Note: the PDK is modified. The flow below ran on ASAP7 with modified .lib files, in which the cells' delays, pin capacitances and power were randomly rescaled. The results are therefore not those of the original ASAP7. The other PDK files (.lef, .gds, wire RC) are unchanged.

### config.mk
export PLATFORM = asap7
export DESIGN_NAME = lfsr_seq
export DESIGN_NICKNAME = d
export VERILOG_FILES = /design/src/rtl/lfsr_seq.sv
export SDC_FILE = /design/constraint.sdc
export NUM_CORES = 1
export LEC_CHECK = 0
export BC_NLDM_LIB_FILES = /design/modified/asap7sc7p5t_AO_RVT_FF_nldm_211120.lib /design/modified/asap7sc7p5t_INVBUF_RVT_FF_nldm_220122.lib /design/modified/asap7sc7p5t_OA_RVT_FF_nldm_211120.lib /design/modified/asap7sc7p5t_SIMPLE_RVT_FF_nldm_211120.lib /design/modified/asap7sc7p5t_SEQ_RVT_FF_nldm_220123.lib
export BUFFER_PORTS_ARGS = -buffer_cell BUFx4_ASAP7_75t_R
export CELL_PAD_IN_SITES_DETAIL_PLACEMENT = 1
export CELL_PAD_IN_SITES_GLOBAL_PLACEMENT = 1
export CORE_ASPECT_RATIO = 0.6
export CORE_MARGIN = 1.5
export CORE_UTILIZATION = 45
export CORNER = BC
export CTS_CLUSTER_SIZE = 28
export DETAILED_ROUTE_END_ITERATION = 8
export GPL_TIMING_DRIVEN = 0
export PLACE_DENSITY = 0.95
export SETUP_SLACK_MARGIN = 20.0
export SLEW_MARGIN = 15
export SYNTH_ARGS = -nofsm -noshare
export SYNTH_HDL_FRONTEND = slang
export SYNTH_SLANG_ARGS = --single-unit
### constraint.sdc
# times in ps, capacitances in fF
create_clock -name Clk -period 320 [get_ports Clk]
set_clock_uncertainty 15 [all_clocks]
set_input_delay 48 -clock Clk [delete_from_list [all_inputs] [get_ports Clk]]
set_output_delay 48 -clock Clk [all_outputs]
set_load 1 [all_outputs]
### src/rtl/lfsr_seq.sv
// lfsr_seq -- LFSR sequencer for the program-2 core.
//
// Owns the LFSR state and tap-pattern registers. Executes one command at a
// time over a ready/valid handshake: set seed, set taps, clear, and a
// multi-step shift. Each accepted command ends with a one-cycle Done pulse.
//
// Parameters:
//   WIDTH  LFSR width in bits (2..8)
//   CNT_W  width of the shift-count field taken from CmdData
//
// Ports:
//   Clk       in   clock, rising edge
//   Reset     in   synchronous, active-high reset
//   CmdValid  in   command presented
//   CmdOp     in   00 set seed, 01 set taps, 10 shift, 11 clear
//   CmdData   in   seed/taps in [WIDTH-1:0], shift count in [CNT_W-1:0]
//   CmdReady  out  sequencer idle and able to accept a command
//   State     out  current LFSR state
//   TapPtrn   out  current tap pattern
//   Busy      out  multi-step shift in progress
//   Done      out  one-cycle pulse when the accepted command completes
//   ZeroSeed  out  sticky zero-seed flag (only with LFSR_SEQ_ZERO_GUARD_EN)
//
// Build option:
//   LFSR_SEQ_ZERO_GUARD_EN  when defined, an all-zero seed loads 1 instead
//                           and sets the sticky ZeroSeed flag.

module lfsr_seq #(
  parameter int WIDTH = 7,
  parameter int CNT_W = 4
) (
  input  logic             Clk,
  input  logic             Reset,
  input  logic             CmdValid,
  input  logic [1:0]       CmdOp,
  input  logic [7:0]       CmdData,
  output logic             CmdReady,
  output logic [WIDTH-1:0] State,
  output logic [WIDTH-1:0] TapPtrn,
  output logic             Busy,
`ifdef LFSR_SEQ_ZERO_GUARD_EN
  output logic             ZeroSeed,
`endif
  output logic             Done
);

  typedef enum logic [1:0] {
    ST_IDLE  = 2'd0,
    ST_SHIFT = 2'd1,
    ST_DONE  = 2'd2
  } fsm_t;

  localparam logic [1:0] OP_SEED  = 2'b00;
  localparam logic [1:0] OP_TAPS  = 2'b01;
  localparam logic [1:0] OP_SHIFT = 2'b10;
  localparam logic [1:0] OP_CLEAR = 2'b11;

  fsm_t             fsm_reg;
  logic [WIDTH-1:0] state_reg;
  logic [WIDTH-1:0] tap_reg;
  logic [CNT_W-1:0] cnt_reg;
  logic             ready_reg;
  logic             busy_reg;
  logic             done_reg;
  logic             zero_seed_reg;

  logic [WIDTH-1:0] tap_hits;
  logic [WIDTH-1:0] step_next;
  logic [WIDTH-1:0] seed_next;
  logic             seed_is_zero;
  logic [CNT_W-1:0] count_in;
  logic             data_unused;

  // Per-bit tap products; their XOR is the feedback bit.
  genvar gi;
  generate
    for (gi = 0; gi < WIDTH; gi++) begin : g_tap
      assign tap_hits[gi] = state_reg[gi] & tap_reg[gi];
    end
  endgenerate

  assign step_next    = {state_reg[WIDTH-2:0], ^tap_hits};
  assign count_in     = CmdData[CNT_W-1:0];
  assign seed_is_zero = (CmdData[WIDTH-1:0] == '0);
  // Upper CmdData bits are don't-care for the narrower fields.
  assign data_unused  = ^CmdData;

`ifdef LFSR_SEQ_ZERO_GUARD_EN
  // A zero seed would lock the LFSR at zero; substitute 1 and flag it.
  assign seed_next = seed_is_zero ? {{(WIDTH-1){1'b0}}, 1'b1} : CmdData[WIDTH-1:0];
`else
  assign seed_next = CmdData[WIDTH-1:0];
`endif

  // Single FSM block; handshake/status outputs are registered alongside the
  // state so they always match the state the FSM is entering.
  always_ff @(posedge Clk) begin
    if (Reset) begin
      fsm_reg       <= ST_IDLE;
      state_reg     <= '0;
      tap_reg       <= '0;
      cnt_reg       <= '0;
      ready_reg     <= 1'b1;
      busy_reg      <= 1'b0;
      done_reg      <= 1'b0;
      zero_seed_reg <= 1'b0;
    end else begin
      case (fsm_reg)
        ST_IDLE: begin
          if (CmdValid) begin
            // Default outcome: complete in one cycle via DONE.
            fsm_reg   <= ST_DONE;
            ready_reg <= 1'b0;
            busy_reg  <= 1'b0;
            done_reg  <= 1'b1;
            case (CmdOp)
              OP_SEED: begin
                state_reg <= seed_next;
                if (seed_is_zero) zero_seed_reg <= 1'b1;
              end
              OP_TAPS: begin
                tap_reg <= CmdData[WIDTH-1:0];
              end
              OP_CLEAR: begin
                state_reg     <= '0;
                tap_reg       <= '0;
                zero_seed_reg <= 1'b0;
              end
              OP_SHIFT: begin
                if (count_in != '0) begin
                  cnt_reg  <= count_in;
                  fsm_reg  <= ST_SHIFT;
                  busy_reg <= 1'b1;
                  done_reg <= 1'b0;
                end
              end
              default: ;
            endcase
          end
        end
        ST_SHIFT: begin
          state_reg <= step_next;
          cnt_reg   <= cnt_reg - 1'b1;
          // Counter still holds the steps remaining including this one.
          if (cnt_reg == {{(CNT_W-1){1'b0}}, 1'b1}) begin
            fsm_reg  <= ST_DONE;
            busy_reg <= 1'b0;
            done_reg <= 1'b1;
          end
        end
        ST_DONE: begin
          fsm_reg   <= ST_IDLE;
          ready_reg <= 1'b1;
          done_reg  <= 1'b0;
        end
        default: begin
          fsm_reg   <= ST_IDLE;
          ready_reg <= 1'b1;
          busy_reg  <= 1'b0;
          done_reg  <= 1'b0;
        end
      endcase
    end
  end

  assign CmdReady = ready_reg;
  assign State    = state_reg;
  assign TapPtrn  = tap_reg;
  assign Busy     = busy_reg;
  assign Done     = done_reg;

`ifdef LFSR_SEQ_ZERO_GUARD_EN
  assign ZeroSeed = zero_seed_reg;
`else
  logic zero_seed_unused;
  assign zero_seed_unused = zero_seed_reg;
`endif

endmodule

### asap7_excerpts/config.mk
# Some lines of asap7/config.mk
# A value set with ?= is a default, which the design's own settings replace.
export DONT_USE_CELLS          = *x1p*_ASAP7* *xp*_ASAP7*
export DONT_USE_CELLS          += SDF* ICG*
export IO_PLACER_H             ?= M4
export IO_PLACER_V             ?= M5
export MIN_ROUTING_LAYER       ?= M2
export MIN_CLK_ROUTING_LAYER   ?= M4
export MAX_ROUTING_LAYER       ?= M7
### asap7_excerpts/tech.lef
# Some lines of asap7/lef/asap7_tech_1x_201209.lef
LAYER M1
  TYPE ROUTING ;
  DIRECTION VERTICAL ;
  PITCH 0.036 ;
  WIDTH 0.018 ;
END M1
LAYER M2
  TYPE ROUTING ;
  DIRECTION HORIZONTAL ;
  WIDTH 0.018 ;
  PITCH 0.045 0.036 ;
END M2
LAYER M3
  TYPE ROUTING ;
  DIRECTION VERTICAL ;
  PITCH 0.036 ;
  WIDTH 0.018 ;
END M3
LAYER M4
  TYPE ROUTING ;
  DIRECTION HORIZONTAL ;
  PITCH 0.048 ;
  WIDTH 0.024 ;
END M4
LAYER M5
  TYPE ROUTING ;
  DIRECTION VERTICAL ;
  PITCH 0.048 ;
  WIDTH 0.024 ;
END M5
LAYER M6
  TYPE ROUTING ;
  DIRECTION HORIZONTAL ;
  PITCH 0.064 ;
  WIDTH 0.032 ;
END M6
LAYER M7
  TYPE ROUTING ;
  DIRECTION VERTICAL ;
  PITCH 0.064 ;
  WIDTH 0.032 ;
  TYPE ROUTING ;
  DIRECTION VERTICAL ;
END M7
# Some lines of asap7/lef/asap7sc7p5t_28_R_1x_220121a.lef
SITE asap7sc7p5t
  CLASS CORE ;
  SIZE 0.054 BY 0.270 ;
END asap7sc7p5t
### asap7_excerpts/setRC.tcl
# Some lines of asap7/setRC.tcl
# kohm/um and fF/um, for estimates until the routed wires are extracted.
set_layer_rc -layer M2 -resistance 4.62311E-02 -capacitance 1.84542E-01
set_layer_rc -layer M3 -resistance 3.63251E-02 -capacitance 1.53955E-01
set_layer_rc -layer M4 -resistance 2.03083E-02 -capacitance 1.89434E-01
set_layer_rc -layer M5 -resistance 1.93005E-02 -capacitance 1.71593E-01
set_layer_rc -layer M6 -resistance 1.18619E-02 -capacitance 1.76146E-01
set_layer_rc -layer M7 -resistance 1.25311E-02 -capacitance 1.47030E-01
set_wire_rc -signal -resistance 3.23151E-02 -capacitance 1.73323E-01
set_wire_rc -clock -resistance 5.13971E-02 -capacitance 1.44549E-01
### asap7_excerpts/modified/cells.lib
/* modified .lib: these are not the original PDK's values */
/* Excerpt of the modified library that the flow read. It holds, for a selection of cell families,
   the type with the most instances after synthesis (run 1). Some cells of the worst setup path
   after layout (run 1) are included. Some of that path's arcs have their delay table, with only the
   index points near the path's slews and loads. Further tables are examples, with their first few
   index points only. All files have the units and conditions of the first. Other cells, attributes
   and tables are omitted. */
/* /design/modified/asap7sc7p5t_AO_RVT_FF_nldm_211120.lib (modified) */
library (asap7sc7p5t_AO_RVT_FF_nldm_211120) {
  delay_model : table_lookup;
  capacitive_load_unit (1,ff);
  leakage_power_unit : "1pW";
  time_unit : "1ps";
  voltage_unit : "1V";
  nom_voltage : 0.77;
  lu_table_template (delay_template_7x7_x1) {
    variable_1 : input_net_transition;
    variable_2 : total_output_net_capacitance;
  }
  power_lut_template (power_template_7x7_x1) {
    variable_1 : input_transition_time;
    variable_2 : total_output_net_capacitance;
  }
  cell (AO21x1_ASAP7_75t_R) {
    area : 0.08748;
    leakage_power () {
      value : 102.519;
    }
    pin (Y) {
      direction : output;
      function : "(A1 * A2) + (B)";
      timing () {
        related_pin : "A1";
        timing_sense : positive_unate;
        timing_type : combinational;
        cell_rise (delay_template_7x7_x1) {
          index_1 ("5, 10, 20");
          index_2 ("0.72, 1.44");
          values ( \
            "10.0905, 11.952", \
            "10.809, 12.6735", \
            "11.9986, 13.8972" \
          );
        }
      }
      internal_power () {
        related_pin : "B";
        when : "(!A1 * !A2)";
        rise_power (power_template_7x7_x1) {
          index_1 ("5, 10");
          index_2 ("0.72, 1.44");
          values ( \
            "0.156949, 0.164333", \
            "0.149413, 0.155489" \
          );
        }
      }
    }
    pin (A1) {
      direction : input;
      capacitance : 0.551807;
      rise_capacitance : 0.551807;
      fall_capacitance : 0.544321;
    }
    pin (A2) {
      direction : input;
      capacitance : 0.564414;
      rise_capacitance : 0.564414;
      fall_capacitance : 0.564261;
    }
    pin (B) {
      direction : input;
      capacitance : 0.564672;
      rise_capacitance : 0.557868;
      fall_capacitance : 0.564672;
    }
  }
}
/* /design/modified/asap7sc7p5t_INVBUF_RVT_FF_nldm_220122.lib (modified) */
library (asap7sc7p5t_INVBUF_RVT_FF_nldm_211120) {
  lu_table_template (delay_template_7x7_x1) {
    variable_1 : input_net_transition;
    variable_2 : total_output_net_capacitance;
  }
  cell (BUFx2_ASAP7_75t_R) {
    area : 0.0729;
    leakage_power () {
      value : 93.0671;
    }
    pin (Y) {
      direction : output;
      function : "A";
    }
    pin (A) {
      direction : input;
      capacitance : 0.69245;
      rise_capacitance : 0.69245;
      fall_capacitance : 0.692047;
    }
  }
  cell (BUFx4_ASAP7_75t_R) {
    area : 0.10206;
    pin (Y) {
      direction : output;
      function : "A";
      timing () {
        related_pin : "A";
        timing_sense : positive_unate;
        timing_type : combinational;
        cell_fall (delay_template_7x7_x1) {
          index_1 ("5, 10, 20");
          index_2 ("2.88, 5.76");
          values ( \
            "22.5473, 25.5998", \
            "24.339, 27.4474", \
            "28.4668, 31.557" \
          );
        }
      }
    }
    pin (A) {
      direction : input;
      capacitance : 0.698359;
      rise_capacitance : 0.698359;
      fall_capacitance : 0.697787;
    }
  }
  cell (INVx1_ASAP7_75t_R) {
    area : 0.04374;
    leakage_power () {
      value : 41.4226;
    }
    pin (Y) {
      direction : output;
      function : "!A";
      timing () {
        related_pin : "A";
        timing_sense : negative_unate;
        timing_type : combinational;
        cell_fall (delay_template_7x7_x1) {
          index_1 ("20, 40");
          index_2 ("1.44, 2.88");
          values ( \
            "10.2618, 14.5025", \
            "13.1469, 18.8812" \
          );
        }
      }
    }
    pin (A) {
      direction : input;
      capacitance : 0.635856;
      rise_capacitance : 0.635821;
      fall_capacitance : 0.635856;
    }
  }
}
/* /design/modified/asap7sc7p5t_OA_RVT_FF_nldm_211120.lib (modified) */
library (asap7sc7p5t_OA_RVT_FF_nldm_211120) {
  lu_table_template (delay_template_7x7_x1) {
    variable_1 : input_net_transition;
    variable_2 : total_output_net_capacitance;
  }
  power_lut_template (power_template_7x7_x1) {
    variable_1 : input_transition_time;
    variable_2 : total_output_net_capacitance;
  }
  cell (OA211x2_ASAP7_75t_R) {
    area : 0.11664;
    leakage_power () {
      value : 137.338;
    }
    pin (Y) {
      direction : output;
      function : "(A1 * B * C) + (A2 * B * C)";
      timing () {
        related_pin : "A1";
        timing_sense : positive_unate;
        timing_type : combinational;
        cell_rise (delay_template_7x7_x1) {
          index_1 ("5, 10");
          index_2 ("1.44, 2.88, 5.76");
          values ( \
            "16.6487, 19.1294, 23.2265", \
            "17.8697, 20.268, 24.3849" \
          );
        }
      }
      internal_power () {
        related_pin : "C";
        when : "(!A1 * A2 * B)";
        rise_power (power_template_7x7_x1) {
          index_1 ("5, 10, 20");
          index_2 ("1.44, 2.88, 5.76");
          values ( \
            "0.266058, 0.273013, 0.283719", \
            "0.263591, 0.270311, 0.281108", \
            "0.260528, 0.266206, 0.269517" \
          );
        }
      }
    }
    pin (A1) {
      direction : input;
      capacitance : 0.557401;
      rise_capacitance : 0.552738;
      fall_capacitance : 0.557401;
    }
    pin (A2) {
      direction : input;
      capacitance : 0.587532;
      rise_capacitance : 0.587169;
      fall_capacitance : 0.587532;
    }
    pin (B) {
      direction : input;
      capacitance : 0.450128;
      rise_capacitance : 0.450128;
      fall_capacitance : 0.4432;
    }
    pin (C) {
      direction : input;
      capacitance : 0.460679;
      rise_capacitance : 0.460679;
      fall_capacitance : 0.452316;
    }
  }
}
/* /design/modified/asap7sc7p5t_SIMPLE_RVT_FF_nldm_211120.lib (modified) */
library (asap7sc7p5t_SIMPLE_RVT_FF_nldm_250407) {
  lu_table_template (delay_template_7x7) {
    variable_1 : input_net_transition;
    variable_2 : total_output_net_capacitance;
  }
  cell (AND3x1_ASAP7_75t_R) {
    area : 0.08748;
    cell_leakage_power : 81.8925;
    leakage_power () {
      value : 81.8925;
    }
    pin (Y) {
      direction : output;
      function : "(A * B * C)";
      timing () {
        related_pin : "A";
        timing_sense : positive_unate;
        timing_type : combinational;
        cell_rise (delay_template_7x7) {
          index_1 ("5, 10");
          index_2 ("0.72, 1.44");
          values ( \
            "23.0895, 26.8422", \
            "24.9303, 28.662" \
          );
        }
      }
    }
    pin (A) {
      direction : input;
      capacitance : 0.574923;
      rise_capacitance : 0.574131;
      fall_capacitance : 0.574923;
    }
    pin (B) {
      direction : input;
      capacitance : 0.538953;
      rise_capacitance : 0.538953;
      fall_capacitance : 0.529123;
    }
    pin (C) {
      direction : input;
      capacitance : 0.567967;
      rise_capacitance : 0.567967;
      fall_capacitance : 0.557461;
    }
  }
  cell (NAND2x1_ASAP7_75t_R) {
    area : 0.08748;
    cell_leakage_power : 102.962;
    leakage_power () {
      value : 102.962;
    }
    pin (Y) {
      direction : output;
      function : "(!A) + (!B)";
      timing () {
        related_pin : "A";
        timing_sense : negative_unate;
        timing_type : combinational;
        cell_rise (delay_template_7x7) {
          index_1 ("5, 10");
          index_2 ("0.72, 1.44");
          values ( \
            "6.20395, 7.80576", \
            "7.51518, 9.12656" \
          );
        }
      }
    }
    pin (A) {
      direction : input;
      capacitance : 0.852394;
      rise_capacitance : 0.852394;
      fall_capacitance : 0.825795;
    }
    pin (B) {
      direction : input;
      capacitance : 0.853634;
      rise_capacitance : 0.852363;
      fall_capacitance : 0.853634;
    }
  }
  cell (NOR2x1_ASAP7_75t_R) {
    area : 0.08748;
    cell_leakage_power : 45.8729;
    leakage_power () {
      value : 45.8729;
    }
    pin (Y) {
      direction : output;
      function : "(!A * !B)";
      timing () {
        related_pin : "A";
        timing_sense : negative_unate;
        timing_type : combinational;
        cell_rise (delay_template_7x7) {
          index_1 ("5, 10");
          index_2 ("0.72, 1.44, 2.88");
          values ( \
            "6.10934, 7.81028, 11.1371", \
            "7.20671, 8.96194, 12.3054" \
          );
        }
      }
    }
    pin (A) {
      direction : input;
      capacitance : 0.99139;
      rise_capacitance : 0.958003;
      fall_capacitance : 0.99139;
    }
    pin (B) {
      direction : input;
      capacitance : 1.00481;
      rise_capacitance : 1.00481;
      fall_capacitance : 1.00303;
    }
  }
  cell (OR2x2_ASAP7_75t_R) {
    area : 0.08748;
    cell_leakage_power : 122.819;
    leakage_power () {
      value : 122.819;
    }
    pin (Y) {
      direction : output;
      function : "(A) + (B)";
      timing () {
        related_pin : "A";
        timing_sense : positive_unate;
        timing_type : combinational;
        cell_rise (delay_template_7x7) {
          index_1 ("5, 10");
          index_2 ("1.44, 2.88, 5.76");
          values ( \
            "11.2841, 13.1448, 16.425", \
            "12.5171, 14.3729, 17.6592" \
          );
        }
      }
    }
    pin (A) {
      direction : input;
      capacitance : 0.62579;
      rise_capacitance : 0.612047;
      fall_capacitance : 0.62579;
    }
    pin (B) {
      direction : input;
      capacitance : 0.623526;
      rise_capacitance : 0.623526;
      fall_capacitance : 0.622903;
    }
  }
  cell (XNOR2x1_ASAP7_75t_R) {
    area : 0.17496;
    cell_leakage_power : 154.839;
    leakage_power () {
      value : 154.839;
    }
    pin (Y) {
      direction : output;
      function : "(A * B) + (!A * !B)";
      timing () {
        related_pin : "A";
        timing_sense : non_unate;
        timing_type : combinational;
        cell_rise (delay_template_7x7) {
          index_1 ("5, 10, 20");
          index_2 ("0.72, 1.44, 2.88");
          values ( \
            "10.7494, 13.6217, 19.1412", \
            "13.0232, 15.8414, 21.3563", \
            "16.6135, 20.1072, 26.0001" \
          );
        }
      }
    }
    pin (A) {
      direction : input;
      capacitance : 1.76528;
      rise_capacitance : 1.71841;
      fall_capacitance : 1.76528;
    }
    pin (B) {
      direction : input;
      capacitance : 1.7842;
      rise_capacitance : 1.7692;
      fall_capacitance : 1.7842;
    }
  }
}
/* /design/modified/asap7sc7p5t_SEQ_RVT_FF_nldm_220123.lib (modified) */
library (asap7sc7p5t_SEQ_RVT_FF_nldm_220123) {
  lu_table_template (delay_template_7x7) {
    variable_1 : input_net_transition;
    variable_2 : total_output_net_capacitance;
  }
  power_lut_template (passive_power_template_7x1) {
    variable_1 : input_transition_time;
  }
  cell (DFFHQNx1_ASAP7_75t_R) {
    area : 0.2916;
    leakage_power () {
      value : 226.047;
    }
    pin (QN) {
      direction : output;
      function : "IQN";
      timing () {
        related_pin : "CLK";
        timing_sense : non_unate;
        timing_type : rising_edge;
        cell_rise (delay_template_7x7) {
          index_1 ("20, 40, 80");
          index_2 ("5.76, 11.52");
          values ( \
            "43.5153, 55.9617", \
            "46.4082, 58.8545", \
            "50.1726, 62.611" \
          );
        }
      }
    }
    pin (CLK) {
      direction : input;
      capacitance : 0.53245;
      rise_capacitance : 0.527798;
      fall_capacitance : 0.53245;
      internal_power () {
        when : "(!D * !QN)";
        fall_power (passive_power_template_7x1) {
          index_1 ("5, 10");
          values ( \
            "1.00731, 0.999183" \
          );
        }
      }
    }
    pin (D) {
      direction : input;
      capacitance : 0.633777;
      rise_capacitance : 0.633777;
      fall_capacitance : 0.631641;
    }
    ff (IQN,IQNN) {
      clocked_on : "CLK";
      next_state : "!D";
    }
  }
}
# results with the modified .lib
* Word-level counts from Yosys, hierarchy flattened
Cells that the tools add are included.
** Word-level totals
- Output and inout bits :: 17
- Register bits :: 23
- Logic and storage cells :: 65
** Operators by class
- Mux-type cells :: 25
- Bitwise logic cells :: 9
- Equal/unequal tests :: 11
- Reductions and logical operators :: 12
- $add $sub $neg :: 1
** Operators with widths (count)
- one-hot mux 7 bit (2 select lines) :: 3
- two-way mux 4 bit :: 3
- two-way mux 1 bit :: 9
- AND reduction 3 bit :: 3
- two-way mux 2 bit :: 4
- one-hot mux 4 bit (2 select lines) :: 1
- AND 1 bit :: 7
- two-way mux 7 bit :: 1
- XOR reduction 7 bit :: 1
- equality test 2 bit (second input constant) :: 3
- inequality test 2 bit (second input constant) :: 3
- equality test 2 x 1 -> 1 bit (second input constant) :: 2
- equality test 4 x 1 -> 1 bit (second input constant) :: 1
- logical NOT 2 bit :: 2
- one-hot mux 1 bit (2 select lines) :: 2
- one-hot mux 2 bit (2 select lines) :: 1
- AND reduction 2 bit :: 2
- AND reduction 4 bit :: 1
- nonzero test 2 bit :: 2
- nonzero test 4 bit :: 1
- subtractor 4 x 1 -> 4 bit (second input constant) :: 1
- inequality test 3 x 1 -> 1 bit (second input constant) :: 1
- one-hot mux 1 bit (3 select lines) :: 1
- inequality test 2 x 1 -> 1 bit (second input constant) :: 1
- inverter 1 bit :: 2

* Logic depth before layout (Yosys ltp)
Gate-level depths: netlist (run 1).
- Depth in word-level cells :: 5
- Mapped depth :: 6

* Least setup slack after synthesis (run 1)
No wires, ideal clock.
- Path type :: register to register
- From :: register fsm_reg[0]
- To :: register cnt_reg[3]
- Clock period less this slack :: 172.7 ps
- Buffers on the path :: 0
- Arrival :: 145.9 ps
- Setup time :: 11.8 ps
- Cell stages (with the launch flop) :: 6
- Path slack :: 147.3 ps
- Cells stage by stage :: DFFHQNx1 INVx4 AND2x4 AND5x1 AO21x1 AO32x2
** Between the ends
- Cells in the longest elaborated chain, start to end :: 3
** Ends and longest elaborated chain
- start: declaration :: RTL line 58 : fsm_t fsm_reg;
- start signal: assignment :: RTL line 99 : fsm_reg <= ST_IDLE;
- start signal: assignment :: RTL line 112 : fsm_reg <= ST_DONE;
- start signal: assignment :: RTL line 132 : fsm_reg <= ST_SHIFT;
- logical NOT 2 bit / equality test 2 x 1 -> 1 bit (equally long branches) :: RTL line 108 : case (fsm_reg)
- inequality test 2 x 1 -> 1 bit (no line), or another cell as far along
- AND reduction 4 bit (no line)
- end signal: assignment :: RTL line 131 : cnt_reg <= count_in;
- end signal: assignment :: RTL line 143 : cnt_reg <= cnt_reg - 1'b1;
- end: declaration :: RTL line 61 : logic [CNT_W-1:0] cnt_reg;
Several ways; a longest one is shown, not always the timed one.
A chain may end at the register's enable or synchronous reset.

* Worst setup path after layout (run 1)
- From :: register done_reg (netlist: Done)
- To :: output Done
** RTL lines
- start: declaration :: RTL line 64 : logic done_reg;
- start signal: assignment :: RTL line 105 : done_reg <= 1'b0;
- start signal: assignment :: RTL line 115 : done_reg <= 1'b1;
- start signal: assignment :: RTL line 134 : done_reg <= 1'b0;
- end: declaration :: RTL line 44 : output logic Done
No word-level cell between the ends.

* The excerpt's cells in the synthesized netlist (run 1)
** Instances and area
- AO21x1 :: count 24, area 2.100 um2
- DFFHQNx1 :: count 22, area 6.415 um2
- INVx1 :: count 21, area 0.919 um2
- OA211x2 :: count 15, area 1.750 um2
- AND3x1 :: count 10, area 0.875 um2
- NOR2x1 :: count 8, area 0.700 um2
- XNOR2x1 :: count 7, area 1.225 um2
- NAND2x1 :: count 7, area 0.612 um2
- BUFx2 :: count 4, area 0.292 um2
- OR2x2 :: count 3, area 0.262 um2
- types not in the excerpt (16) :: count 30, area 3.295 um2
- total :: count 151, area 18.444 um2

* Slew, load and delay along the final worst setup path (run 1)
Extracted parasitics: loads include the wires, and delays are computed at the effective capacitance, not at the whole load.
** Launch
- Path type :: register to output
- Clock arrival at the launching flip-flop :: 45.3 ps
** Arcs
- DFFHQNx1 :: arc CLK to QN, edge in and out rise to rise, input wire delay 0.0 ps, slew at the input 37.0 ps, fanout 7, load capacitance 6.14 fF, arc delay 46.5 ps, output arrival 91.8 ps
- INVx1 :: arc A to Y, edge in and out rise to fall, input wire delay 0.7 ps, slew at the input 35.3 ps, fanout 3, load capacitance 2.28 fF, arc delay 15.5 ps, output arrival 108.1 ps
- BUFx4 :: arc A to Y, edge in and out fall to fall, input wire delay 0.1 ps, slew at the input 19.9 ps, fanout 1, load capacitance 1.25 fF, arc delay 26.7 ps, output arrival 134.9 ps
** At the end point
- Arrival :: 135.0 ps
- Required time :: 257.0 ps
- Path slack :: 122.0 ps

# results with the modified .lib
==> summary by stage, run 1 <==
Job
The tool flagged a number of max-cap violations equal to 0.

Floorplan
The total number of placement rows is 17. The number of I/O pins is 30. The core region is roughly 38 um^2. For this configuration, the core starts out at a cell density of 0.490. From bottom edge to top edge, the die measures between 7 and 8 um. The die width is between 10 and 15 um. The die covers roughly 90 um^2.

Worst setup path
Walking the worst path, the cells encountered are INVx1, BUFx4. The data required time of the worst path is ~260 ps. The count of buffer and inverter cells on the critical path is 2. Broken down by cell family, the worst path's largest delay share belongs to flip-flops. The start-to-end type of the worst setup path is flip-flop to output port. The launching element type of the critical path is a flip-flop. Tracing the worst setup path back leads to its startpoint at Done. The maximum fanout along the worst path is 7. The launch point of the worst reg-to-reg path is fsm_reg[0]. STA puts the critical path data arrival time at about 130 ps. The largest single stage delay on the critical path is roughly 47 ps.

The slowest stage of the critical path belongs to the cell DFFHQNx1. The kind of end point of the critical path is an output port.

Final layout
The finished cells cover 22.5 um^2. The final layout contains 196 nets. From synthesis to final layout, the design area changed by 22.0%. Across the whole layout, storage elements account for 6.42 um^2. The core occupancy in the finished layout is 0.597. The count of filler cells inserted in the layout is about 290. The area of the multi-input gates is between 10 and 15 um^2. The layout cell share with drive strength beyond 1 is 0.368. The count of antenna diodes in the layout is 0.

Synth
Averaged over all synthesized cells, the footprint is between 0.1 and 0.15 um^2. The synthesized netlist contains 26 unique library cells. Sorting the synthesized cells by how often they occur yields 24 x AO21x1, 22 x DFFHQNx1, 21 x INVx1. The flip-flop cell with the highest count after synthesis is DFFHQNx1. For this run, the number of Yosys warnings is 1. By area the synthesized netlist is led by DFFHQNx1 35%, AO21x1 11%, OA211x2 9.5%. The share of Yosys cell area claimed by the top area cell type is 0.348. The async set-reset flop share out of synthesis is 0. The flip-flop and latch count after synthesis is 22. The mapped cell area is 18.4 um^2.

The proportion of synthesized chip area in sequential cells is 0.348. The top cell type by total area after synthesis is DFFHQNx1. Counting every instance in the synthesized netlist gives between 150 and 200. Counting every net in the synthesized netlist gives 164. Among all cell types in the netlist, the one instantiated most often is AO21x1.

Worst hold path
The worst hold path belongs to the class input port to flip-flop. The beginning of the worst hold path is Reset.

Global routing
The global routing stage identified its most utilized layer as M2. The M3 global-route usage is 0.125. The total global-route track usage is 0.0627. Entering global routing, the biggest net connects 14 pins. For this run, global-route usage on M4 was measured as 0.0244.

The global-route wire length before repair is approximately 700 um. The routing usage on M2 is 0.137. The number of global-route vias before repair is around 1,500.

The overall overflow remaining after global route is 0.

Clock network
The clock passes through at most 2 buffers. The number of clock sinks seen by CTS is 22. Post-CTS timing repair inserted 0 buffers for setup. The hold buffer count at CTS is 0.

The clock latency on the worst-skew pair is 46 ps. The root buffer selected by CTS is BUFx2. The clock edge transition at the registers on the reported setup and hold paths is between 30 and 40 ps. TritonCTS built the clock tree. CTS built an H-tree with a depth of 1.

The count of instances resized after the clock tree is built is 0. The total CTS buffers is 3.

STA
After layout, the worst setup slack is 122 ps. The number of slew-limit violations in the final report is 0. After routing, the total negative slack on setup checks comes to 0 ps. The tightest hold path in the finished design has a slack of approximately 3.5 ps. The final hold violation count was 0. Setup repair after global routing left no endpoint under its margin. The clock period minus worst slack is between 150 and 200 ps. The share of the clock period used by the worst path after layout is 0.619. For the pin with the worst max-slew slack, the measured transition is 49.4 ps. The worst slew slack as a fraction of its limit is 0.846. The maximum clock frequency is 5050 MHz. The number of setup violations in the final report is 0.

Placed design
Detailed placement ended at an HPWL of between 300 and 400 um. Timing analysis after detailed placement gives a worst setup slack of between 100 and 150 ps. The routability-driven placement congestion ratio is 0.514. The total cell area at the placement stage is roughly 22 um^2. The count of input and output buffers is 27.

Drt
Using the TritonRoute via totals, the vias-per-cell ratio works out to just under 7. The detailed router placed approximately 1,500 vias in this run. The pre-antenna-repair detailed-routing pass consisted of 3 iterations. The DRC violation count after routing is 0. The routed wire length is about 440 um. For this block, the initial DRC count from the detailed router was 16. Dividing the detail-routed wire length by the instance count gives just over 2 um. The final antenna-violating net count is 0.

Power
Summed over all cells, the static leakage comes to between 0.015 and 0.02 uW. The maximum vdd drop is just under 0.003 V. Dividing total power by cell area gives a power density of between 10,000 and 15,000 nW/um^2.

Outcome
The run finished with clean final reports.
[cell families after synthesis]
kind of cell / after synthesis / synth area share
compound gates: 55 / 0.308
simple gates: 40 / 0.203
buf+inv: 27 / 0.0751
flops: 22 / 0.348
xor+xnor: 7 / 0.0664
[final cells by class]
type | count | share of cell area
Multi-Input combinational cell | 102 | 0.473
Timing Repair Buffer | 27 | 0.122
Clock buffer | 3 | 0.00972
Tap cell | 34 | 0.0441
Clock inverter | 1 | 0.00389
Sequential cell | 22 | 0.285
Inverter | 22 | 0.0447
Buffer | 5 | 0.0169
[report_power, final]
part	leakage, uW	switching [uW]	internal [uW]
Sequential	0.00533	8.30	161
Clock	0.000222	36.7	21.1
Combinational	0.0125	33.7	58.3
Total	0.0181	78.7	240
[cell usage in the layout (no fill, tap or decap), types with 6 or more instances in the layout]
master	n
OA21x2	6
AO21x1	24
NOR2x1	8
OA211x2	15
DFFHQNx1	22
XNOR2x1	7
NAND2x1	7
AND3x1	10
BUFx4	27
INVx1	21
BUFx2	7
[worst register-to-register path: stages, from the launching register on]
cell	delay, ps
DFFHQNx1	47
INVx4	15
AND2x4	29
AND5x1	46
AO21x1	11
AO32x2	17
[metal layers]
layer | up-vias | part of all wire | wire length (um)
M1 | 581 | - | -
M2 | 800 | 0.38 | 168
M3 | 93 | 0.46 | 204
M4 | 21 | 0.11 | 50
M5 | 0 | 0.036 | 16
M6 | 0 | 0 | 0
M7 | - | 0 | 0
[path summary, 6_finish.rpt]
| check | endpoint | slack (ps) | depth (start not counted) |
|---|---|---|---|
| max | Done | 122 | 2 |
| min | fsm_reg[0] | 4 | 2 |
| max reg2reg | cnt_reg[3] | 137 | 5 |
| min reg2reg | Busy | 29 | 2 |
[stage by stage]
stage	total power (uW)	std cells
6_report	319	216
5_1_grt	326	216
4_1_cts	319	216
3_5_place_dp	266	212
3_3_place_gp	265	212
2_1_floorplan	235	151
Note: power is estimated with default switching activity, not from simulation.
==> run 2: changes to the inputs <==
CORE_UTILIZATION = 38   (was 45)
PLACE_DENSITY = 0.87   (was 0.95)
clock period = 175 ps   (was 320 ps; I/O delays follow)
# results with the modified .lib
==> run 2 against run 1 <==
  * The flow now finishes with violations (negative setup slack)
  * Highest routed layer unchanged
  * Largest cell class unchanged
  * Hold slack worse by 0.18 ps
  * Combinational power up 120%
  * Register-to-register slack worse by 140 ps
  * Critical path type is now flip-flop to flip-flop
  * Critical path depth up 3
  * Flip-flop and latch count unchanged
==> summary by stage, run 2 (same netlist as run 1, synthesis figures left out) <==
Final layout
The area growth from synthesis to layout is 37.8%. In the layout the commonest cells are 24 x AO21x1, 19 x DFFHQNx1, 16 x BUFx4. The most frequent standard cell in the layout excluding fill and tap cells is AO21x1.

The count of antenna diodes in the layout is 0. With fillers left out, the area of the finished cells amounts to between 20 and 30 um^2. The final layout contains ~210 nets. In the final layout, the share of cells above drive strength 1 is 0.523. Once layout is complete, the utilization of the core stands at 0.553.

Worst setup path
The worst register-to-register path has a depth of 5. The start-to-end type of the worst setup path is flip-flop to flip-flop. The slack of the worst reg-to-reg path is -3 ps. The launch point of the worst reg-to-reg path is State[5]. The data required time of the worst path is between 150 and 200 ps.

In this run the worst path has a maximum fanout of 2. The count of buffer and inverter cells on the critical path is 0. For this design, the slowest cell found on the critical path is DFFHQNx1.

The reg-to-reg endpoint is State[0]. On the worst path, the slowest cell contributes a delay of roughly 35 ps. Broken down by cell family, the worst path's largest delay share belongs to XOR/XNOR gates.

The worst setup path is launched from a flip-flop. The worst endpoint data arrival time is ~200 ps. The signal on the critical path passes through NOR2x1, XNOR2x1, XNOR2x1, XNOR2x1, OA211x2.

The cell that appears most often on the critical path is XNOR2x1. The worst setup path is captured at a flip-flop.

Drt
The DRC violation count after routing is 0. Summed over all nets, wire length on M3 after detailed routing comes to between 200 and 250 um. In the detailed route, the total length drawn on M4 is between 50 and 60 um. The routed wire length is a little over 500 um.

The routed layout has 1,613 vias. The first detailed-routing pass ran for 2 iterations. The routed wire length per instance is about 2.2 um. The final antenna-violating net count is 0.

The detailed router put a total of 214 um of wire on M2. Using the TritonRoute via totals, the vias-per-cell ratio works out to slightly below 7. The initial detailed-routing violation count is 42.

Floorplan
In this run the count of I/O pins placed on the die edge is 30. In this run the horizontal extent of the chip is approximately 12 um. From bottom edge to top edge, the die measures approximately 8.4 um.

The core region is roughly 46 um^2. For this configuration, the core starts out at a cell density of 0.401. The die covers around 100 um^2.

The total number of placement rows is 19.

STA
The worst path in the final design needs a cycle of about 180 ps, including I/O delays and setup. The maximum clock frequency is between 5000 and 6000 MHz. Setup repair after global routing could not meet its margin everywhere. Setup violations remaining at the end of the flow were counted as 1. At the pin with the least slew margin, the transition time is about 52 ps. Measured against its own limit, the worst slew margin works out to 0.837.

The number of slew-limit violations in the final report is 0. The final hold violation count is 0. After layout, the worst setup slack is -2.81 ps. In the finished design, the share of the clock period the worst path needs comes to 1.02.

Clock network
Clock-pin slew was measured on the worst setup and hold paths at around 37 ps. The clock latency on the worst-skew pair is about 46 ps. The root buffer selected by CTS is BUFx2.

The CTS tree is done. The total CTS buffers is 3. The maximum root-to-sink buffer count is 2. The number of clock sinks seen by CTS is 22. CTS built an H-tree with a depth of 1.

Outcome
The final reports fail on negative setup slack. The run finished, with violations left.

Power
The maximum vdd drop is just over 0.006 V. The leakage power summed over all cells is 0.0222 uW. The power per unit of standard cell area is around 24,000 nW/um^2.

Global routing
The number of global-route vias before repair came to between 1,500 and 2,000. The largest net degree at the start of global routing is 13. The routing usage on M2 is 0.148. The M3 global-route usage is 0.118.

The M4 usage is 0.0262. The routing layer with the top usage in global route is M2. The overall overflow remaining after global route is 0. The first global-routing pass estimated around 810 um of wire. The total global-route track usage is 0.0627.

Worst hold path
The type of the tightest min-delay check is input port to flip-flop. The end of the worst hold path is cnt_reg[1]. The worst hold path begins at CmdData[1]. The worst hold path was traced through 3 stages.

Placed design
In this run the cell area measured after placement is ~22 um^2. At the end of routability-driven placement, the weighted congestion stood at between 0.5 and 0.6. After legalization and detailed placement, the total HPWL measured about 380 um. The count of input and output buffers is 27.

Job
Max-cap violations in this run came to 0.
-- run 2: cell types whose count changed in the layout (fill, tap and decap cells not counted), moves of 3 or more --
cell / previous run / this run
INVx2: 0 / 10
BUFx4f: 0 / 6
INVx3: 0 / 4
INVx1: 21 / 8
BUFx6f: 0 / 10
BUFx4: 27 / 16
DFFHQNx1: 22 / 19
BUFx3: 1 / 12
DFFHQNx2: 0 / 3
-- run 2: worst max-delay path by stage --
stage                          end       start  depth (start not counted)
after global routing      State[0]    State[5]                          5
after CTS                 State[0]    State[5]                          5
after floorplan           State[0]    State[0]                          5
final                     State[0]    State[5]                          5
after detailed placement  State[0]    CmdOp[0]                          6
after global placement        Busy  CmdData[0]                          6
-- run 2: timing repair --
| item | CTS | global route |
|---|---|---|
| endpoints found under the setup margin | 26 | 32 |
| pin swaps | 6 | 7 |
| hold buffers | 2 | 0 |
| resized for setup | 28 | 20 |
| hold endpoints to repair | 5 | 0 |
| cloned | 0 | 0 |
| setup buffers | 11 | 4 |
-- run 2: per-stage QoR --
step | setup slack (ps) | instances | hold slack (ps) | total power, uW | setup TNS (ps)
2_1_floorplan | 7.99 | 151 | 25.3 | 431 | 0
3_3_place_gp | -3.53 | 216 | 26.5 | 486 | -15.3
3_5_place_dp | -8.37 | 216 | 27.0 | 489 | -26.2
4_1_cts | -2.51 | 233 | 2.96 | 602 | -2.51
5_1_grt | -7.43 | 237 | 0.825 | 630 | -7.43
6_report | -2.81 | 237 | 3.34 | 616 | -2.81
-- run 2: layout make-up --
cell class              instances  area, um^2
well taps                      38        1.11
multi-input cells             102        11.1
repair buffers                 44        4.75
fillers                       331        20.6
inverters                      22        1.27
clock inverters                 1      0.0437
flip-flops and latches         22        6.46
plain buffers                   5       0.452
clock buffers                   3       0.219
-- run 2: routing by layer --
layer / vias to the layer above / part of all wire
M1: 614 / -
M2: 866 / 0.42
M3: 115 / 0.45
M4: 18 / 0.10
M5: 0 / 0.027
M6: 0 / 0
M7: - / 0
-- run 2: worst reg2reg max path, stage by stage (launching register included) --
cell and delay [ps]:
DFFHQNx1 35, NOR2x1 12, XNOR2x1 28, XNOR2x1 30
XNOR2x1 29, OA211x2 19
-- run 2: where the power goes --
group	internal, uW	switching (uW)	leakage, uW
logic	134	72.2	0.0165
registers	294	18.3	0.00552
clock network	34.0	63.2	0.000160
==> run 3: changes to the inputs <==
CORE_UTILIZATION = 45   (was 38)
PLACE_DENSITY = 0.95   (was 0.87)
SLEW_MARGIN = 5   (was 15)
clock period = 220 ps   (was 175 ps; I/O delays follow)
# results with the modified .lib
==> run 3 against run 2 <==
  * The flow now finishes without violations
  * Critical path type is now flip-flop to output port
  * Largest power group unchanged
  * Largest cell class unchanged
  * Register-to-register slack better by 40 ps
  * Sequential share of layout area up 3.0 points
  * Utilization rose by 4.6 points
  * Cell count down 8.4%
  * Hold slack got worse by 0.54 ps
  * Clock-buffer cell count did not move
  * Flip-flop and latch count did not move
  * Die area decreased by 11%
  * Critical path depth is 3 lower
  * Power decreased by 25%
  * Global-route usage hardly changed
==> summary by stage, run 3 (same netlist as run 1, synthesis figures left out) <==
Placed design
After legalization and detailed placement, the total HPWL measured 354 um. At the placement stage, the worst setup path has a slack of approximately 31 ps. In this run the tool buffered the top-level ports with 27 buffer cells. In this run the cell area measured after placement is approximately 22 um^2. The routability-driven placement congestion ratio is 0.514.

STA
The final hold violation count was 0. Static timing analysis puts the maximum clock frequency at about 5500 MHz. Once routing completed, OpenROAD measured the worst setup slack at 37.0 ps. The share of the clock period used by the worst path after layout is 0.832. The worst path in the final design needs a cycle of 183 ps, including I/O delays and setup. Measured against its own limit, the worst slew margin works out to 0.844.

The final sum of negative setup slack is 0 ps. For the pin with the worst max-slew slack, the measured transition is ~50 ps. Setup violations remaining at the end of the flow were counted as 0. The number of slew-limit violations in the final report came to 0. Hold is met by 2.80 ps. Setup repair after global routing left no endpoint under its margin.

Clock network
The count of instances resized after the clock tree is built is 0. The CTS tree is done. The hold buffer count at CTS is 1. The total CTS buffers is 3. Counting every sink on the clock net gives 22.

Clock-pin slew was measured on the worst setup and hold paths at between 30 and 40 ps. The setup fix buffers added after clock tree synthesis is 0. The longest clock path from root to sink contains 2 buffers. For the worst-skew pair, the clock arrives at the later sink with an insertion delay of between 40 and 50 ps. The number of levels the H-tree was split into is 1. The root buffer selected by CTS is BUFx2.

Drt
The via total after detailed routing is 1,498. Using the TritonRoute via totals, the vias-per-cell ratio works out to 6.90. The routed wire length per instance is between 2 and 2.5 um. Detailed routing placed a total of 206 um of wire on M3. Wires add up to between 400 and 500 um. The routed length on M4 is roughly 49 um. After detailed routing, the wire length on M2 is roughly 170 um. The first-pass iteration count of the detailed router is 3. The final antenna-violating net count is 0. The first routing iteration left 15 violations. The DRC violation count after routing is 0.

Global routing
The largest net degree at the start of global routing is 14. The number of global-route vias before repair was around 1,500. The overall overflow remaining after global route is 0. The global-route wire length before repair is approximately 700 um. Across every metal layer, demand over resource in global routing totals 0.0628.

Job
The number of max-capacitance violations reported is 0.

Worst setup path
The start-to-end type of the worst setup path is flip-flop to output port. The worst setup path is launched from a flip-flop. The count of buffer and inverter cells on the critical path is 2.

The maximum fanout along the worst path is 7. The kind of end point of the critical path is an output port. For this run, the slowest stage of the critical path takes ~47 ps.

In this design, the largest share of critical-path delay is due to flip-flops. Data on the critical path is required at its endpoint by 172 ps. Data on the critical path arrives at its endpoint at 135 ps. The signal on the critical path passes through INVx1, BUFx4. The slowest stage of the critical path is the DFFHQNx1 cell.

Floorplan
The area of the core region is approximately 38 um^2. The starting utilization of the core area is 0.490. The total number of placement rows is 17. The area of the die is between 80 and 90 um^2. Measured along the x axis, the die boundary spans 11.3 um. From bottom edge to top edge, the die measures just under 8 um. For this design the top-level I/O count stands at 30.

Final layout
After routing the design area is between 20 and 25 um^2. The area growth from synthesis to layout is 22.4%. The most frequent standard cell in the layout excluding fill and tap cells is BUFx4. The filler cells instantiated in the layout total between 200 and 300. The layout cell share with drive strength beyond 1 is 0.372. The library cells used most frequently in the layout, excluding fill and tap cells, are 27 x BUFx4, 24 x AO21x1, 22 x DFFHQNx1. The core occupancy in the finished layout is 0.599. For this run, the post-layout net count is approximately 200. The number of antenna diodes in the final layout is 0.

Power
The leakage power summed over all cells is about 0.018 uW. Power spread over the standard cell area amounts to around 20,000 nW/um^2. The maximum vdd drop is ~0.0043 V.

Worst hold path
The type of the tightest min-delay check is input port to flip-flop.

Outcome
The flow ran to the end, and the final reports show no timing, DRC or antenna violations.
==> run 3: cell types whose count changed in the layout (fill, tap and decap cells not counted), sizes merged <==
cell / previous run / this run
BUF: 52 / 36
==> run 3: worst register-to-register path: stages (launching register included) <==
cell	delay, ps
DFFHQNx1	47
INVx4	15
AND2x4	29
AND5x1	45
AO21x1	11
AO32x2	16
==> run 3: path summary, 6_finish.rpt <==
| path | start | end | slack, ps | cells past startpoint |
|---|---|---|---|---|
| min reg2reg | cnt_reg[3] | cnt_reg[3] | 29 | 2 |
| max reg2reg | fsm_reg[0] | cnt_reg[3] | 37 | 5 |
| max | Done | Done | 37 | 2 |
| min | Reset | fsm_reg[0] | 3 | 3 |
==> run 3: per-layer routing <==
metal	GRT usage	share of wire	vias to the layer above
M7	0	0	-
M6	0	0	0
M5	0.0178	0.036	0
M4	0.0244	0.11	21
M3	0.125	0.47	93
M2	0.137	0.38	801
M1	-	-	583
==> run 3: layout make-up <==
cell class	count	area (um^2)	area share
Timing Repair Buffer	28	2.83	0.125
Clock buffer	3	0.219	0.00969
Multi-Input combinational cell	102	10.6	0.472
Buffer	5	0.379	0.0168
Inverter	22	1.01	0.0446
Sequential cell	22	6.42	0.284
Tap cell	34	0.991	0.0439
Clock inverter	1	0.0875	0.00388
==> run 3: power by group <==
| group | leakage, uW | switching [uW] | internal (uW) | total [uW] |
|---|---|---|---|---|
| sequential | 0.00533 | 12.0 | 234 | 246 |
| combinational | 0.0126 | 49.2 | 85.1 | 134 |
| clock | 0.000222 | 53.2 | 30.8 | 84.0 |
==> run 3: per-stage QoR <==
step | instances | power, uW
after global placement | 212 | 385
after detailed placement | 212 | 387
final | 217 | 464
after floorplan | 151 | 342
after CTS | 217 | 465
after global routing | 217 | 474
